===== config.mk =====
export PLATFORM = ihp-sg13g2
export DESIGN_NAME = ddr_iod_lane_delay_ctrl
export DESIGN_NICKNAME = d
export VERILOG_FILES = /design/src/rtl/ddr_iod_lane_delay_ctrl.sv
export SDC_FILE = /design/constraint.sdc
export NUM_CORES = 1
export LEC_CHECK = 0
export BUFFER_PORTS_ARGS = -buffer_cell sg13g2_buf_2
export CAP_MARGIN = 20
export CORE_MARGIN = 20
export CORE_UTILIZATION = 47
export CTS_CLUSTER_SIZE = 6
export DETAILED_ROUTE_END_ITERATION = 6
export GPL_TIMING_DRIVEN = 1
export PLACE_DENSITY = 0.78
export SETUP_SLACK_MARGIN = 0.2
export SYNTH_ARGS = -nofsm -noshare
export SYNTH_HDL_FRONTEND = slang
export SYNTH_SLANG_ARGS = --single-unit

===== constraint.sdc =====
create_clock -name FAB_CLK -period 1.8 [get_ports FAB_CLK]
set_input_delay 0.09 -clock FAB_CLK [delete_from_list [all_inputs] [get_ports FAB_CLK]]
set_output_delay 0.09 -clock FAB_CLK [all_outputs]
set_load 0.01 [all_outputs]

===== src/rtl/ddr_iod_lane_delay_ctrl.sv =====
// Delay-line controller for a group of DDR3 command/address IOD lanes: turns tap requests into
// LOAD/MOVE/DIRECTION pulse sequences and stages TX/OE data. Optional: DDR_IOD_LANE_QUIET_EN.
module ddr_iod_lane_delay_ctrl #(
    parameter int unsigned NUM_LANES     = 4,
    parameter int unsigned TAP_W         = 8,
    parameter int unsigned MAX_TAP       = 255,
    parameter int unsigned INIT_TAP      = 1,
    parameter int unsigned SETTLE_CYCLES = 4,
    parameter int unsigned LANE_W        = (NUM_LANES > 1) ? $clog2(NUM_LANES) : 1
) (
    input  logic                       FAB_CLK,
    input  logic                       ARST,
    input  logic [4*NUM_LANES-1:0]     TX_DATA_IN,
    input  logic [4*NUM_LANES-1:0]     OE_DATA_IN,
    output logic [4*NUM_LANES-1:0]     TX_DATA,
    output logic [4*NUM_LANES-1:0]     OE_DATA,
    output logic [NUM_LANES-1:0]       DELAY_LINE_LOAD,
    output logic [NUM_LANES-1:0]       DELAY_LINE_MOVE,
    output logic [NUM_LANES-1:0]       DELAY_LINE_DIRECTION,
    input  logic [NUM_LANES-1:0]       DELAY_LINE_OUT_OF_RANGE,
    input  logic                       REQ_VALID,
    output logic                       REQ_READY,
    input  logic [LANE_W-1:0]          REQ_LANE,
    input  logic [TAP_W-1:0]           REQ_TAP,
    input  logic                       REQ_LOAD,
    output logic                       BUSY,
    output logic                       DONE,
    output logic                       ERR,
    output logic [TAP_W*NUM_LANES-1:0] CUR_TAP
);

    localparam int unsigned CNT_W = (SETTLE_CYCLES > 1) ? $clog2(SETTLE_CYCLES) : 1;
    localparam logic [CNT_W-1:0] CntLoad = CNT_W'(SETTLE_CYCLES - 1);
    localparam logic [TAP_W-1:0] InitTap = TAP_W'(INIT_TAP);

    localparam logic [2:0] StIdle   = 3'd0;
    localparam logic [2:0] StLoad   = 3'd1;
    localparam logic [2:0] StSettle = 3'd2;
    localparam logic [2:0] StCmp    = 3'd3;
    localparam logic [2:0] StMove   = 3'd4;
    localparam logic [2:0] StFin    = 3'd5;

    logic [2:0]                          state_q, state_d;
    logic [LANE_W-1:0]                   lane_q, lane_d;
    logic [TAP_W-1:0]                    tgt_q, tgt_d;
    logic                                err_q, err_d;
    logic [CNT_W-1:0]                    cnt_q, cnt_d;
    logic [NUM_LANES-1:0]                dir_q, dir_d;
    logic [NUM_LANES-1:0][TAP_W-1:0]     cur_q, cur_d;
    logic [4*NUM_LANES-1:0]              tx_q, tx_d;
    logic [4*NUM_LANES-1:0]              oe_q, oe_d;

    logic [NUM_LANES-1:0] lane_oh;
    logic [NUM_LANES-1:0] req_oh;
    logic [TAP_W-1:0]     cur_sel;
    logic                 oor_sel;
    logic                 req_bad;

    always_comb begin
        lane_oh = '0;
        req_oh  = '0;
        cur_sel = '0;
        for (int i = 0; i < NUM_LANES; i++) begin
            lane_oh[i] = (lane_q == LANE_W'(i));
            req_oh[i]  = (REQ_LANE == LANE_W'(i));
            if (lane_q == LANE_W'(i)) begin
                cur_sel = cur_q[i];
            end
        end
        oor_sel = |(DELAY_LINE_OUT_OF_RANGE & lane_oh);
        req_bad = (32'(REQ_LANE) >= NUM_LANES) || (32'(REQ_TAP) > MAX_TAP);
    end

    always_comb begin
        state_d = state_q;
        lane_d  = lane_q;
        tgt_d   = tgt_q;
        err_d   = err_q;
        cnt_d   = cnt_q;
        dir_d   = dir_q;
        cur_d   = cur_q;
        unique case (state_q)
            StIdle: begin
                if (REQ_VALID) begin
                    lane_d = REQ_LANE;
                    tgt_d  = REQ_TAP;
                    err_d  = 1'b0;
                    if (req_bad) begin
                        err_d   = 1'b1;
                        state_d = StFin;
                    end else if (REQ_LOAD) begin
                        // Tap tracking follows the pulse so CUR_TAP is current while LOAD is high.
                        for (int i = 0; i < NUM_LANES; i++) begin
                            if (req_oh[i]) cur_d[i] = InitTap;
                        end
                        state_d = StLoad;
                    end else begin
                        state_d = StCmp;
                    end
                end
            end
            StLoad: begin
                cnt_d   = CntLoad;
                state_d = StSettle;
            end
            StSettle: begin
                if (cnt_q == '0) begin
                    if (oor_sel) begin
                        err_d   = 1'b1;
                        state_d = StFin;
                    end else begin
                        state_d = StCmp;
                    end
                end else begin
                    cnt_d = cnt_q - CNT_W'(1);
                end
            end
            StCmp: begin
                if (cur_sel == tgt_q) begin
                    state_d = StFin;
                end else begin
                    for (int i = 0; i < NUM_LANES; i++) begin
                        if (lane_oh[i]) begin
                            dir_d[i] = (tgt_q > cur_sel);
                            cur_d[i] = (tgt_q > cur_sel) ? cur_sel + TAP_W'(1)
                                                         : cur_sel - TAP_W'(1);
                        end
                    end
                    state_d = StMove;
                end
            end
            StMove: begin
                cnt_d   = CntLoad;
                state_d = StSettle;
            end
            StFin: begin
                state_d = StIdle;
            end
            default: begin
                state_d = StIdle;
            end
        endcase
    end

    always_comb begin
        tx_d = TX_DATA_IN;
        oe_d = OE_DATA_IN;
`ifdef DDR_IOD_LANE_QUIET_EN
        // Quiet the lane under adjustment from its pulse through the end of settling.
        if (state_d == StLoad || state_d == StMove || state_d == StSettle) begin
            for (int i = 0; i < NUM_LANES; i++) begin
                if (lane_d == LANE_W'(i)) begin
                    tx_d[4*i +: 4] = tx_q[4*i +: 4];
                    oe_d[4*i +: 4] = 4'b0000;
                end
            end
        end
`endif
    end

    always_ff @(posedge FAB_CLK or posedge ARST) begin
        if (ARST) begin
            state_q <= StIdle;
            lane_q  <= '0;
            tgt_q   <= '0;
            err_q   <= 1'b0;
            cnt_q   <= '0;
            dir_q   <= '0;
            cur_q   <= {NUM_LANES{InitTap}};
            tx_q    <= '0;
            oe_q    <= '0;
        end else begin
            state_q <= state_d;
            lane_q  <= lane_d;
            tgt_q   <= tgt_d;
            err_q   <= err_d;
            cnt_q   <= cnt_d;
            dir_q   <= dir_d;
            cur_q   <= cur_d;
            tx_q    <= tx_d;
            oe_q    <= oe_d;
        end
    end

    always_comb begin
        REQ_READY            = (state_q == StIdle) && !ARST;
        BUSY                 = (state_q != StIdle);
        DONE                 = (state_q == StFin);
        ERR                  = (state_q == StFin) && err_q;
        DELAY_LINE_LOAD      = (state_q == StLoad) ? lane_oh : '0;
        DELAY_LINE_MOVE      = (state_q == StMove) ? lane_oh : '0;
        DELAY_LINE_DIRECTION = dir_d;
        CUR_TAP              = cur_q;
        TX_DATA              = tx_q;
        OE_DATA              = oe_q;
    end

endmodule


=== After elaboration in Yosys (flattened, before gate mapping) ===
Index checks and enable logic that the tools add are counted.

* Bits in registers: 84
* Latch bits: 0
* Bits in writable memories: 0
* Bits in read-only memories: 0
* Output and inout port bits: 80
* Memories: 0

* Add/subtract/negate cells: 3
* Multiply operators: 0
* Div/mod/pow operators: 0
* $lt $le $gt $ge: 1
* Equal/unequal tests: 26
* Shift operators: 0
* Mux-type cells: 37
* Bitwise gates (word level): 1
* Reductions and logical operators: 21

{| class="wikitable"
|+ Operators with widths
! kind !! number
|-
| two-way mux 8 bit || 13
|-
| two-way mux 32 bit || 3
|-
| case mux 32 bit (2 select lines) || 1
|-
| != test 2 bit (second input constant) || 14
|-
| AND reduction 6 bit || 4
|-
| two-way mux 4 bit || 4
|-
| case mux 3 bit (4 select lines) || 1
|-
| two-way mux 3 bit || 3
|-
| adder 8 x 1 -> 8 bit (second input constant) || 1
|-
| == test 2 bit (second input constant) || 4
|-
| == test 8 bit || 1
|-
| greater-than comparator 8 bit || 1
|-
| two-way mux 1 bit || 8
|-
| subtractor 8 x 1 -> 8 bit (second input constant) || 1
|-
| == test 3 x 2 -> 1 bit (second input constant) || 2
|-
| == test 3 bit (second input constant) || 2
|-
| logical NOT 2 bit || 3
|-
| AND reduction 2 bit || 3
|-
| nonzero test 2 bit || 3
|-
| AND 4 bit || 1
|-
| == test 2 x 1 -> 1 bit (second input constant) || 2
|-
| two-way mux 2 bit || 2
|-
| case mux 2 bit (2 select lines) || 1
|-
| AND reduction 4 bit || 1
|-
| 9 further kinds || 10
|}

=== Longest topological paths before layout ===
Gate-level depths: netlist of the first run.

* Word-level depth: 10
* Mapped depth: 13
* Mapped depth without buffers: 9

=== Least setup slack after synthesis of the first run ===
Ideal clock, no wire load.

* Path kind: reg2reg
* Start point: register lane_q[0]
* End point: register dir_q[0]
* Library setup time: 0.130 ns
* Arrival: 1.631 ns
* Path slack: 0.039 ns
* Stages on the path, launching flop included: 13
* Path buffers: 4
* Period minus slack after synthesis: 1.761 ns
* Path through: dfrbpq_1 > buf_16 > buf_16 > mux4_1 > xor2_1 > nor3_2 > nand3_1 > a22oi_1 > a221oi_1 > buf_4 > and2_1 > buf_4 > mux2_1

* Word-level cells in the longest chain between the ends: 9

{| class="wikitable"
|+ Ends and longest elaborated chain
! item !! line !! RTL
|-
| start: declaration || 44 || <nowiki>logic [LANE_W-1:0] lane_q, lane_d;</nowiki>
|-
| start signal: assignment || 174 || <nowiki>lane_q <= lane_d;</nowiki>
|-
| logical NOT 2 bit || 64, 66 ||
|-
| two-way mux 8 bit (4 in a row) || 66 || <nowiki>if (lane_q == LANE_W'(i)) begin</nowiki>
|-
| greater-than comparator 8 bit || 124 || <nowiki>dir_d[i] = (tgt_q > cur_sel);</nowiki>
|-
| two-way mux 1 bit || 123 || <nowiki>if (lane_oh[i]) begin</nowiki>
|-
| two-way mux 4 bit * || 119 || <nowiki>if (cur_sel == tgt_q) begin</nowiki>
|-
| two-way mux 4 bit * || 82 || <nowiki>unique case (state_q)</nowiki>
|-
| net DELAY_LINE_DIRECTION[0] || 19 || <nowiki>output logic [NUM_LANES-1:0] DELAY_LINE_DIRECTION,</nowiki>
|-
| end signal: assignment || 178 || <nowiki>dir_q <= dir_d;</nowiki>
|-
| end: declaration || 48 || <nowiki>logic [NUM_LANES-1:0] dir_q, dir_d;</nowiki>
|}

The timed path passes the listed nets; every way through them passes the cells marked *.
A chain may end at the register's enable or synchronous reset.

=== Final worst setup path of the first run ===
* Start point: register lane_q[0]
* End point: register cur_q (netlist bit CUR_TAP[19])

* Word-level cells in the longest chain between the ends: 10

{| class="wikitable"
|+ Ends and longest elaborated chain
! item !! line !! RTL
|-
| logical NOT 2 bit || 66 ||
|-
| two-way mux 8 bit (4 in a row) || 66 ||
|-
| subtractor 8 x 1 -> 8 bit (tied with other cells) || 126 || <nowiki>: cur_sel - TAP_W'(1);</nowiki>
|-
| two-way mux 8 bit || 125 || <nowiki>cur_d[i] = (tgt_q > cur_sel) ? cur_sel + TAP_W'(1)</nowiki>
|-
| two-way mux 8 bit || 123 ||
|-
| two-way mux 32 bit || 119 ||
|-
| case mux 32 bit (2 select lines) || 82 ||
|-
| end signal: assignment || 169 || <nowiki>cur_q <= {NUM_LANES{InitTap}};</nowiki>
|-
| end signal: assignment || 179 || <nowiki>cur_q <= cur_d;</nowiki>
|-
| end: declaration || 49 || <nowiki>logic [NUM_LANES-1:0][TAP_W-1:0] cur_q, cur_d;</nowiki>
|}

Parallel ways exist; a longest one is shown, timed or not. The select of a mux whose other input is x is not followed.

==> results of run 1 <==
-- metrics by stage --
| step | power, W | cell area (um^2) | hold WS (ps) | util, % | TNS [ps] |
|---|---|---|---|---|---|
| finish | 0.006909 | 10120 | 25.49 | 71.11 | -13170 |
| global route | 0.007161 | 10120 | 9.916 | 71.11 | -17300 |
| CTS | 0.006628 | 9925 | 8.508 | 69.74 | -7713 |
| detailed placement | 0.005124 | 8404 | 181.0 | 59.06 | -2040 |
| global placement | 0.005072 | 8404 | 180.7 | 59.06 | -977.3 |
| floorplan | 0.004559 | 7031 | 122.2 | - | 0 |
-- synthesized netlist by cell type --
master	n	share of area [%]
buf_4	8	1.7
and3_1	3	0.54
or2_2	1	0.16
mux4_1	8	4.4
a21oi_1	5	0.65
nand2b_1	11	1.4
nor3_1	10	1.3
dfrbpq_1	84	59
buf_1	3	0.31
nor3_2	2	0.47
mux2_1	24	6.2
a22oi_1	1	0.15
nand2_1	20	2.1
xnor2_1	6	1.2
buf_16	2	1.3
a221oi_1	4	0.83
nor2b_1	29	3.8
a21o_1	25	4.5
buf_8	1	0.34
nor2_1	24	2.5
o21ai_1	13	1.7
xor2_1	5	1.0
mux2_2	3	0.86
inv_1	14	1.1
and2_1	9	1.2
nand3_1	3	0.39
nand4_1	1	0.16
buf_2	2	0.26
nand3b_1	1	0.18
or2_1	3	0.39
and4_1	1	0.21
-- path summary, 6_finish.rpt --
check / start / endpoint / slack (ps) / cells past startpoint
hold reg to reg: err_q$_DFFE_PP0P_ / err_q$_DFFE_PP0P_ / 310 / 1
setup reg to reg: lane_q[0]$_DFFE_PP0P_ / CUR_TAP[19]$_DFFE_PP0P_ / -440 / 17
setup / recovery: lane_q[0]$_DFFE_PP0P_ / CUR_TAP[19]$_DFFE_PP0P_ / -440 / 17
max in group asynchronous: ARST / dir_q[1]$_DFF_PP0_ / 1180 / 4
min in group asynchronous: ARST / lane_q[1]$_DFFE_PP0P_ / 50 / 2
hold / removal: REQ_LOAD / state_q[1]$_DFFE_PP0P_ / 30 / 4
-- worst max-delay path: cells and delay by family (launching register included) --
kind	cells	cell delay [ps]
AND/OR/NAND/NOR	3	330
XOR/XNOR	2	210
flip-flops	1	260
AO/OA/AOI/OAI	1	130
multiplexers	3	490
buffers and inverters	8	720
-- sequential cells by signal (all words and copies together), names as in the netlist --
register  cells
dir_q         4
lane_q        2
err_q         1
TX_DATA      16
state_q       3
cnt_q         2
OE_DATA      16
CUR_TAP      32
tgt_q         8
-- per-layer routing --
layer / up-vias / part of all wire, % / GRT usage [%]
Metal5: - / 0.10 / 0
Metal4: 4 / 8.1 / 0.5047
Metal1: 1738 / - / -
Metal3: 217 / 35 / 11.67
Metal2: 1730 / 57 / 27.38
-- kinds of logic after synthesis --
| family | synth area share [%] |
|---|---|
| AOI/OAI and AO/OA | 7.853 |
| DFF | 58.79 |
| xor gates and xnor gates | 2.281 |
| and+or+nand+nor | 14.70 |
| buffers and inverters | 4.951 |
| muxes | 11.43 |
-- cells in the final DEF (no fill, tap or decap), types with 3 or more instances in the layout --
cell type and count:
a21o_1 25, a21oi_1 4, a221oi_1 4, and2_1 5
and2_2 4, and3_1 3, buf_1 65, buf_2 144
buf_4 5, buf_8 27, dfrbpq_1 82, dlygate4sd3_1 42
inv_1 25, mux2_1 24, mux2_2 3, mux4_1 8
nand2_1 18, nand2b_1 10, nand3_1 3, nor2_1 19
nor2_2 5, nor2b_1 26, nor2b_2 3, nor3_1 10
o21ai_1 13, or2_1 3, xnor2_1 6, xor2_1 5
-- timing repair --
action | 4_1_cts | 5_1_grt
setup endpoints to repair | 40 | 41
gates cloned | 0 | 0
resized for setup | 25 | 21
pin swaps | 16 | 12
hold endpoints to repair | 42 | 0
hold buffers | 42 | 0
setup buffers | 29 | 10
-- area by class of cell --
| class | instances | area (um^2) | area share (%) |
|---|---|---|---|
| sequential | 84 | 4119 | 40.70 |
| timing repair buffer | 265 | 2850 | 28.17 |
| multi-input combinational | 212 | 2593 | 25.62 |
| clock buffer | 20 | 413.7 | 4.088 |
| inverter | 14 | 78.02 | 0.7710 |
| clock inverter | 12 | 65.32 | 0.6455 |
-- where the power goes --
part	internal [W]	switching (W)	total, W
clock network	0.000709	0.000522	0.00123
registers	0.00299	0.000217	0.00321
logic	0.00136	0.00110	0.00247
total	0.00507	0.00184	0.00691
==> impl_results.md, run 1 <==
- Core area: 14,230 um^2
- Slew margin rel.: between 80% and 90%
- CP arrival: ~2500 ps
- Largest net degree at the start of global routing: 17
- Final Max Slew Viols: 0
- Fmax: ~0.45 GHz
- Share of cells above drive strength 1: approximately 33%
- Area delta synth->final: 44.56%
- Final GP Congestion: around 0.52
- Mapped Cells: 326
- Critical path class: flop to flop
- Length of routed Metal4 wiring: approximately 1600 um
- Metal2 Wirelength: roughly 11,000 um
- Slowest cell delay on critical path: 260 ps
- Die extent in x: between 150 and 200 um
- Critical Path Fanout Max: 7
- Crit path cell chain: buf_8, mux2_2, mux2_1, xor2_1, and4_1, nand3_1, buf_1, buf_1, buf_1, buf_1, buf_1, nand3_1, buf_8, mux2_1, xnor2_1, buf_2, a21o_1
- Crit-path most repeated cell: buf_1
- Num ports: 130
- GRT Util Overall: about a tenth
- Final Cycle Share: 124.3%
- VDD IR-drop max: about 10,000 uV
- CTS tree: done
- Sequential element share of the synthesized area: around three fifths
- Final worst path period need: around 2200 ps
- Die height: about 160 um
- Drt initial violations: approximately 300
- Pins over their fanout limit: 1
- Final Net Count: approximately 640
- DR DRC count: 0
- Via count: about 3,700
- First-pass DRT Iterations: 5
- Leakage power: between 300 and 400 nW
- Fill count: 577
- # H-tree levels: 4
- Avg Cell Area, Syn: around 21 um^2
- Full die area: between 20,000 and 30,000 um^2
- Run status: complete, but fails checks
- Mapped Nets: approximately 380
- Metal3 WL: ~6800 um
- I/O Buffers: ~130
- Final std cells w/o fill: just over 600
- Crit end category: flop
- Post-Syn Area: about 7000 um^2
- HP Class: primary input to flop
- Final hold vios: 0
- Worst-Margin Slew: between 200 and 300 ps
- Post-DP HPWL: 12,420 um
- Initial antenna violation count: 0
- Starting Density: between 40% and 50%
- Placed Instances: 494
- Post-synth cell types: 31
- Vias per cell: about 6.1
- WL per Instance: roughly 32 um
- Floorplan row count: 31
- Max cap viols: 0
- Antenna fix cells: 0
- Pre-CTS setup slack: -163.6 ps
- Failing checks: max-fanout violations, negative setup slack
- Cell Pwr Density: between 600 and 700 nW/um^2
- Clock sink count: 84
- Synth Warn #: 1
- Vias in the first global route: roughly 3,500
- First-pass GRT wire length: roughly 27,000 um
- Final worst slack: -437.7 ps
- Clk pin slew, worst setup/hold paths: around 40 ps
- Clock Latency Late Sink: 330 ps
- Root Buffer: buf_4
- Tap cells: 0
- RSZ-0062 raised after global routing: yes
- Clock buffer depth: 2
- Total CTS buffers: 17
- Final WL: between 15,000 and 20,000 um
- CP max-delay cell: dfrbpq_2
- Critical Path Start Type: flop
- Req. time, crit path: about 2000 ps
- Final Skew: about 7.6 ps
- Antenna Nets Post-Route: 0
- Flops & latches, synth: 84
- Total grt overflow: 0
- Setup violators final: 39
Power figures use the tool's default switching activity.
==> run 2: changes to the inputs <==
==> constraint.sdc (replaced) <==
create_clock -name FAB_CLK -period 1.8 [get_ports FAB_CLK]
set_input_delay 0.36 -clock FAB_CLK [delete_from_list [all_inputs] [get_ports FAB_CLK]]
set_output_delay 0.36 -clock FAB_CLK [all_outputs]
set_load 0.01 [all_outputs]
==> impl_results.md, run 2 (same netlist as run 1, synthesis figures left out) <==
- RSZ-0062 raised after global routing: yes
- Pins over their fanout limit: 1 (unchanged)
- Final Max Slew Viols: 0 (unchanged)
- Worst-Margin Slew: 231.6 ps (-30.42 ps)
- Slowest cell delay on critical path: 280 ps (+20 ps)
- CTS tree: done
- Vias in the first global route: 3,352 (-4.7%)
- Tap cells: 0 (unchanged)
- Worst R2R Start: lane_q[0]$_DFFE_PP0P_
- Final Skew: 5.730 ps (-1.880 ps)
- Total grt overflow: 0 (unchanged)
- Length of routed Metal4 wiring: 702 um (-56%)
- Clk pin slew, worst setup/hold paths: 40 ps (about the same)
- CP max-delay cell: dfrbpq_2
- Fmax: 0.4002 GHz (-10%)
- WL per Instance: 30.18 um (-5.5%)
- Crit end category: flop
- CP Launch Point: lane_q[0]$_DFFE_PP0P_
- Core area: 14,230 um^2 (unchanged)
- Critical Path Start Type: flop
- Run status: complete, but fails checks
- Root Buffer: buf_4
- Number of flip-flops in the largest register: 32 (unchanged)
- Most frequent cells in the layout: buf_2, dfrbpq_1, buf_1
- HP Class: primary input to flop
- Count of buffer and inverter cells on the critical path: 10 (+2)
- Total power: 0.006800 W (-1.6%)
- Clock buffer depth: 2 (unchanged)
- Cell Pwr Density: 717.7 nW/um^2 (+5.1%)
- Req. time, crit path: 2010 ps (about the same)
- Hold WS: 113.2 ps (+87.72 ps)
- Antenna fix cells: 0 (unchanged)
- Clock sink count: 84 (unchanged)
- Setup violators final: 37 (-5.1%)
- Via count: 3,437 (-6.8%)
- Floorplan row count: 31 (unchanged)
- Final worst slack: -698.9 ps (-261.3 ps)
- Drt initial violations: 303 (+1.3%)
- Antenna Nets Post-Route: 0 (unchanged)
- Crit-path most repeated cell: buf_2
- Share of cells above drive strength 1: 34.08% (+0.64 points)
- Vias per cell: 5.916 (-2.7%)
- I/O Buffers: 129 (unchanged)
- Area delta synth->final: 35.36%
- Crit path cell chain: mux2_2, mux2_1, xor2_1, and4_1, nand3_1, buf_1, buf_2, buf_1, buf_1, buf_2, buf_2, buf_2, buf_2, buf_2, nand3_1, buf_8, mux2_1, xnor2_1, a21o_1
- Post-layout util: 66.58% (-4.5 points)
- Critical Path Fanout Max: 8 (+1)
- Metal2 Wirelength: 10,150 um (-7.7%)
- Fill count: 676 (+17%)
- Final Cycle Share: 138.8% (+15 points)
- Hold_buf cts: 0 (-100%)
- CP arrival: 2710 ps (+260 ps)
- Post-DP HPWL: 13,160 um (+6.0%)
- Commonest non-fill, non-tap cell in the layout: buf_2
- # H-tree levels: 4 (unchanged)
- Largest net degree at the start of global routing: 17 (unchanged)
- Min-Delay Startpoint: TX_DATA_IN[5]
- Max cap viols: 0 (unchanged)
- DR DRC count: 0 (unchanged)
- GRT Util Overall: 8.615% (-0.77 points)
- Final Net Count: 621 (-3.6%)
- First-pass DRT Iterations: 5 (unchanged)
- Full die area: 26,260 um^2 (unchanged)
- CP delay by family, top: buffers and inverters
- Slew margin rel.: 90.76% (+1.2 points)
- Final worst path period need: 2499 ps (+261.3 ps)
- Die extent in x: 162.0 um (unchanged)
- VDD IR-drop max: 9397 uV (-10%)
- Initial antenna violation count: 0 (unchanged)
- Total CTS buffers: 17 (unchanged)
- Failing checks: max-fanout violations, negative setup slack
- Metal3 WL: 6664 um (-1.8%)
- Final WL: 17,540 um (-9.5%)
- Clock Latency Late Sink: 330 ps (about the same)
- Starting Density: 49.19% (unchanged)
- Final hold vios: 0 (unchanged)
- Critical path class: flop to flop
- Leakage power: 370.0 nW (+3.4%)
- Die height: 162.0 um (unchanged)
- First-pass GRT wire length: 24,880 um (-7.9%)
- Final GP Congestion: 0.5485 (+6.1%)
- Num ports: 130 (unchanged)
-- run 2: final cells by class --
class,count,area (um^2),area share [%]
inverter,14,79.83,0.8426
multi-input combinational,212,2584,27.27
clock buffer,17,391.9,4.136
timing repair buffer,242,2235,23.59
sequential,84,4119,43.47
clock inverter,12,65.32,0.6894
-- run 2: timing repair --
item                       in CTS  in global routing
pin swaps                      12                 12
resized for setup              27                 24
setup buffers                  29                  8
setup endpoints to repair      46                 49
-- run 2: layer usage --
metal	GRT usage (%)	share of wire (%)	up-vias
Metal3	11.94	38	115
Metal4	0.1566	4.0	6
Metal2	23.84	58	1623
Metal1	-	-	1693
Metal5	0	0.10	-
-- run 2: metrics by stage --
| stage | instances | setup TNS (ps) | cell area [um^2] | setup slack [ps] |
|---|---|---|---|---|
| finish | 581 | -21640 | 9475 | -698.9 |
| global route | 581 | -24990 | 9475 | -801.1 |
| CTS | 573 | -14480 | 9281 | -510.7 |
| detailed placement | 515 | -4143 | 8484 | -219.2 |
| global placement | 515 | -2305 | 8484 | -133.9 |
| floorplan | 326 | -539.6 | 7022 | -148.4 |
-- run 2: worst register-to-register path, stage delays in order (launching register included) --
cell and delay [ps]:
dfrbpq_2 280, mux2_2 230, mux2_1 140, xor2_1 90, and4_1 170, nand3_1 110
buf_1 90, buf_2 80, buf_1 60, buf_1 60, buf_2 70, buf_2 80
buf_2 70, buf_2 80, buf_2 70, nand3_1 60, buf_8 100, mux2_1 170
xnor2_1 200, a21o_1 170
-- run 2: where the power goes --
group / switching, W / internal, W / total (W)
clock: 0.000508 / 0.000690 / 0.00120
combinational: 0.00109 / 0.00132 / 0.00240
sequential: 0.000208 / 0.00299 / 0.00320
total: 0.00180 / 0.00500 / 0.00680
-- run 2: path summary, 6_finish.rpt --
kind	end	slack, ps	depth (start not counted)
max reg2reg	CUR_TAP[26]$_DFFE_PP0P_	-700	19
min	TX_DATA[5]$_DFF_PP0_	110	1
max	CUR_TAP[26]$_DFFE_PP0P_	-700	19
min reg2reg	cnt_q[0]$_DFFE_PP0P_	310	2
min in group asynchronous	dir_q[2]$_DFF_PP0_	320	2
max in group asynchronous	CUR_TAP[1]$_DFFE_PP0P_	940	4
==> run 3: changes to the inputs <==
--- a/config.mk
+++ b/config.mk
@@ -12,6 +12,7 @@
 export CTS_CLUSTER_SIZE = 6
 export DETAILED_ROUTE_END_ITERATION = 6
 export GPL_TIMING_DRIVEN = 1
+export MAX_ROUTING_LAYER = Metal4
 export PLACE_DENSITY = 0.78
 export SETUP_SLACK_MARGIN = 0.2
 export SYNTH_ARGS = -nofsm -noshare
==> impl_results.md, run 3 (same netlist as run 1, synthesis figures left out) <==
- Tap cells: 0 (unchanged)
- Run status: complete, but fails checks
- GRT Util Overall: 12.01% (+3.4 points)
- Drt initial violations: 316 (+4.3%)
- Leakage power: 369.3 nW (-0.20%)
- Worst-Margin Slew: 234.6 ps (+2.990 ps)
- Crit-path most repeated cell: buf_2
- Req. time, crit path: 2010 ps (about the same)
- Post-DP HPWL: 13,160 um (unchanged)
- Crit path cell chain: mux2_2, mux2_1, xor2_1, and4_1, nand3_1, buf_1, buf_2, buf_1, buf_1, buf_2, buf_2, buf_2, buf_2, buf_2, nand3_1, buf_8, mux2_1, xnor2_1, buf_2, a21o_1
- Critical Path Fanout Max: 8 (unchanged)
- Total grt overflow: 0 (unchanged)
- I/O Buffers: 129 (unchanged)
- Die height: 162.0 um (unchanged)
- Vias in the first global route: 3,353 (+0.030%)
- Area delta synth->final: 35.02%
- Share of cells above drive strength 1: 33.97% (-0.11 points)
- Critical path class: flop to flop
- Via count: 3,437 (unchanged)
- Clk pin slew, worst setup/hold paths: 40 ps (about the same)
- DR DRC count: 0 (unchanged)
- Final Net Count: 620 (-0.16%)
- Final hold vios: 0 (unchanged)
- Final Skew: 5.197 ps (-0.5330 ps)
- Final worst slack: -645.4 ps (+53.54 ps)
- Num ports: 130 (unchanged)
- Final worst path period need: 2445 ps (-53.55 ps)
- Starting Density: 49.19% (unchanged)
- Post-layout util: 66.42% (-0.17 points)
- Pins over their fanout limit: 1 (unchanged)
- Floorplan row count: 31 (unchanged)
- Die extent in x: 162.0 um (unchanged)
- Slew margin rel.: 90.64% (-0.12 points)
- First-pass DRT Iterations: 4 (-1)
- Antenna fix cells: 0 (unchanged)
- Commonest non-fill, non-tap cell in the layout: buf_2
- # H-tree levels: 4 (unchanged)
- Critical Path Start Type: flop
- Final GP Congestion: 0.6827 (+24%)
- CP max-delay cell: dfrbpq_2
- Total power: 0.006760 W (-0.59%)
- Slowest cell delay on critical path: 280 ps (about the same)
- HP Class: primary input to flop
- Initial antenna violation count: 0 (unchanged)
- Root Buffer: buf_4
- Full die area: 26,260 um^2 (unchanged)
- Most frequent cells in the layout: buf_2, dfrbpq_1, buf_1
- CP arrival: 2660 ps (-50 ps)
- Antenna Nets Post-Route: 0 (unchanged)
- Vias per cell: 5.926 (+0.17%)
- VDD IR-drop max: 9148 uV (-2.6%)
- Hold_buf cts: 0 (unchanged)
- Final Cycle Share: 135.9% (-3.0 points)
- Final Max Slew Viols: 0 (unchanged)
- Clock sink count: 84 (unchanged)
- Setup violators final: 37 (unchanged)
- RSZ-0062 raised after global routing: yes
- Fmax: 0.4089 GHz (+2.2%)
- Pre-CTS setup slack: -219.2 ps (unchanged)
- Max cap viols: 0 (unchanged)
- WL per Instance: 29.91 um (-0.91%)
- First-pass GRT wire length: 25,010 um (+0.55%)
- Cell Pwr Density: 715.2 nW/um^2 (-0.34%)
- CTS tree: done
- Largest net degree at the start of global routing: 17 (unchanged)
- Clock buffer depth: 2 (unchanged)
- Crit end category: flop
- Failing checks: max-fanout violations, negative setup slack
- Clock Latency Late Sink: 340 ps (about the same)
- Final WL: 17,350 um (-1.1%)
- Number of flip-flops in the largest register: 32 (unchanged)
- Core area: 14,230 um^2 (unchanged)
- Total CTS buffers: 17 (unchanged)
[run 3: layer usage]
metal | vias up | GRT usage, % | routed length (um)
Metal5 | - | - | 0
Metal2 | 1618 | 24.28 | 9963
Metal4 | 0 | 0.1566 | 769
Metal3 | 128 | 11.70 | 6614
Metal1 | 1691 | - | -
[run 3: worst paths after layout]
path                                           end  cells past startpoint  slack [ps]                   from
min in group asynchronous       dir_q[2]$_DFF_PP0_                      2         310                   ARST
hold reg to reg               cnt_q[0]$_DFFE_PP0P_                      2         310   cnt_q[0]$_DFFE_PP0P_
hold / removal                TX_DATA[5]$_DFF_PP0_                      1         110          TX_DATA_IN[5]
max in group asynchronous   CUR_TAP[5]$_DFFE_PP0P_                      4         940                   ARST
setup reg to reg           CUR_TAP[31]$_DFFE_PP0P_                     20        -650  lane_q[0]$_DFFE_PP0P_
setup / recovery           CUR_TAP[31]$_DFFE_PP0P_                     20        -650  lane_q[0]$_DFFE_PP0P_
[run 3: power breakdown]
part | total [W] | switching [W] | internal [W]
combinational | 0.00236 | 0.00107 | 0.00128
sequential | 0.00320 | 0.000207 | 0.00299
clock | 0.00120 | 0.000513 | 0.000690
total | 0.00676 | 0.00179 | 0.00497
[run 3: area by class of cell]
class                   instances  area (um^2)
clock buffers                  17        391.9
multi-input cells             212         2584
flip-flops and latches         84         4119
clock inverters                12        65.32
inverters                      14        79.83
fillers                       683         4779
repair buffers                241         2212
[run 3: metrics by stage]
stage	cells	setup TNS (ps)	hold WS (ps)	area, um^2
after global routing	580	-24550	71.66	9451
after floorplan	326	-539.6	278.7	7022
after CTS	573	-14480	96.39	9281
after detailed placement	515	-4143	298.6	8484
final	580	-20210	109.4	9451
after global placement	515	-2305	295.5	8484
[run 3: what timing repair did]
item / CTS / global route
resized for setup: 27 / 22
pin swaps: 12 / 10
endpoints found under the setup margin: 46 / 49
setup buffers: 29 / 7
[run 3: critical path: cells and delay by family (launching register included)]
family                 cells  cell delay (ps)
AO/OA/AOI/OAI              1              130
XOR/XNOR                   2              170
buffers and inverters     11              890
flip-flops                 1              280
multiplexers               3              520
AND/OR/NAND/NOR            3              320
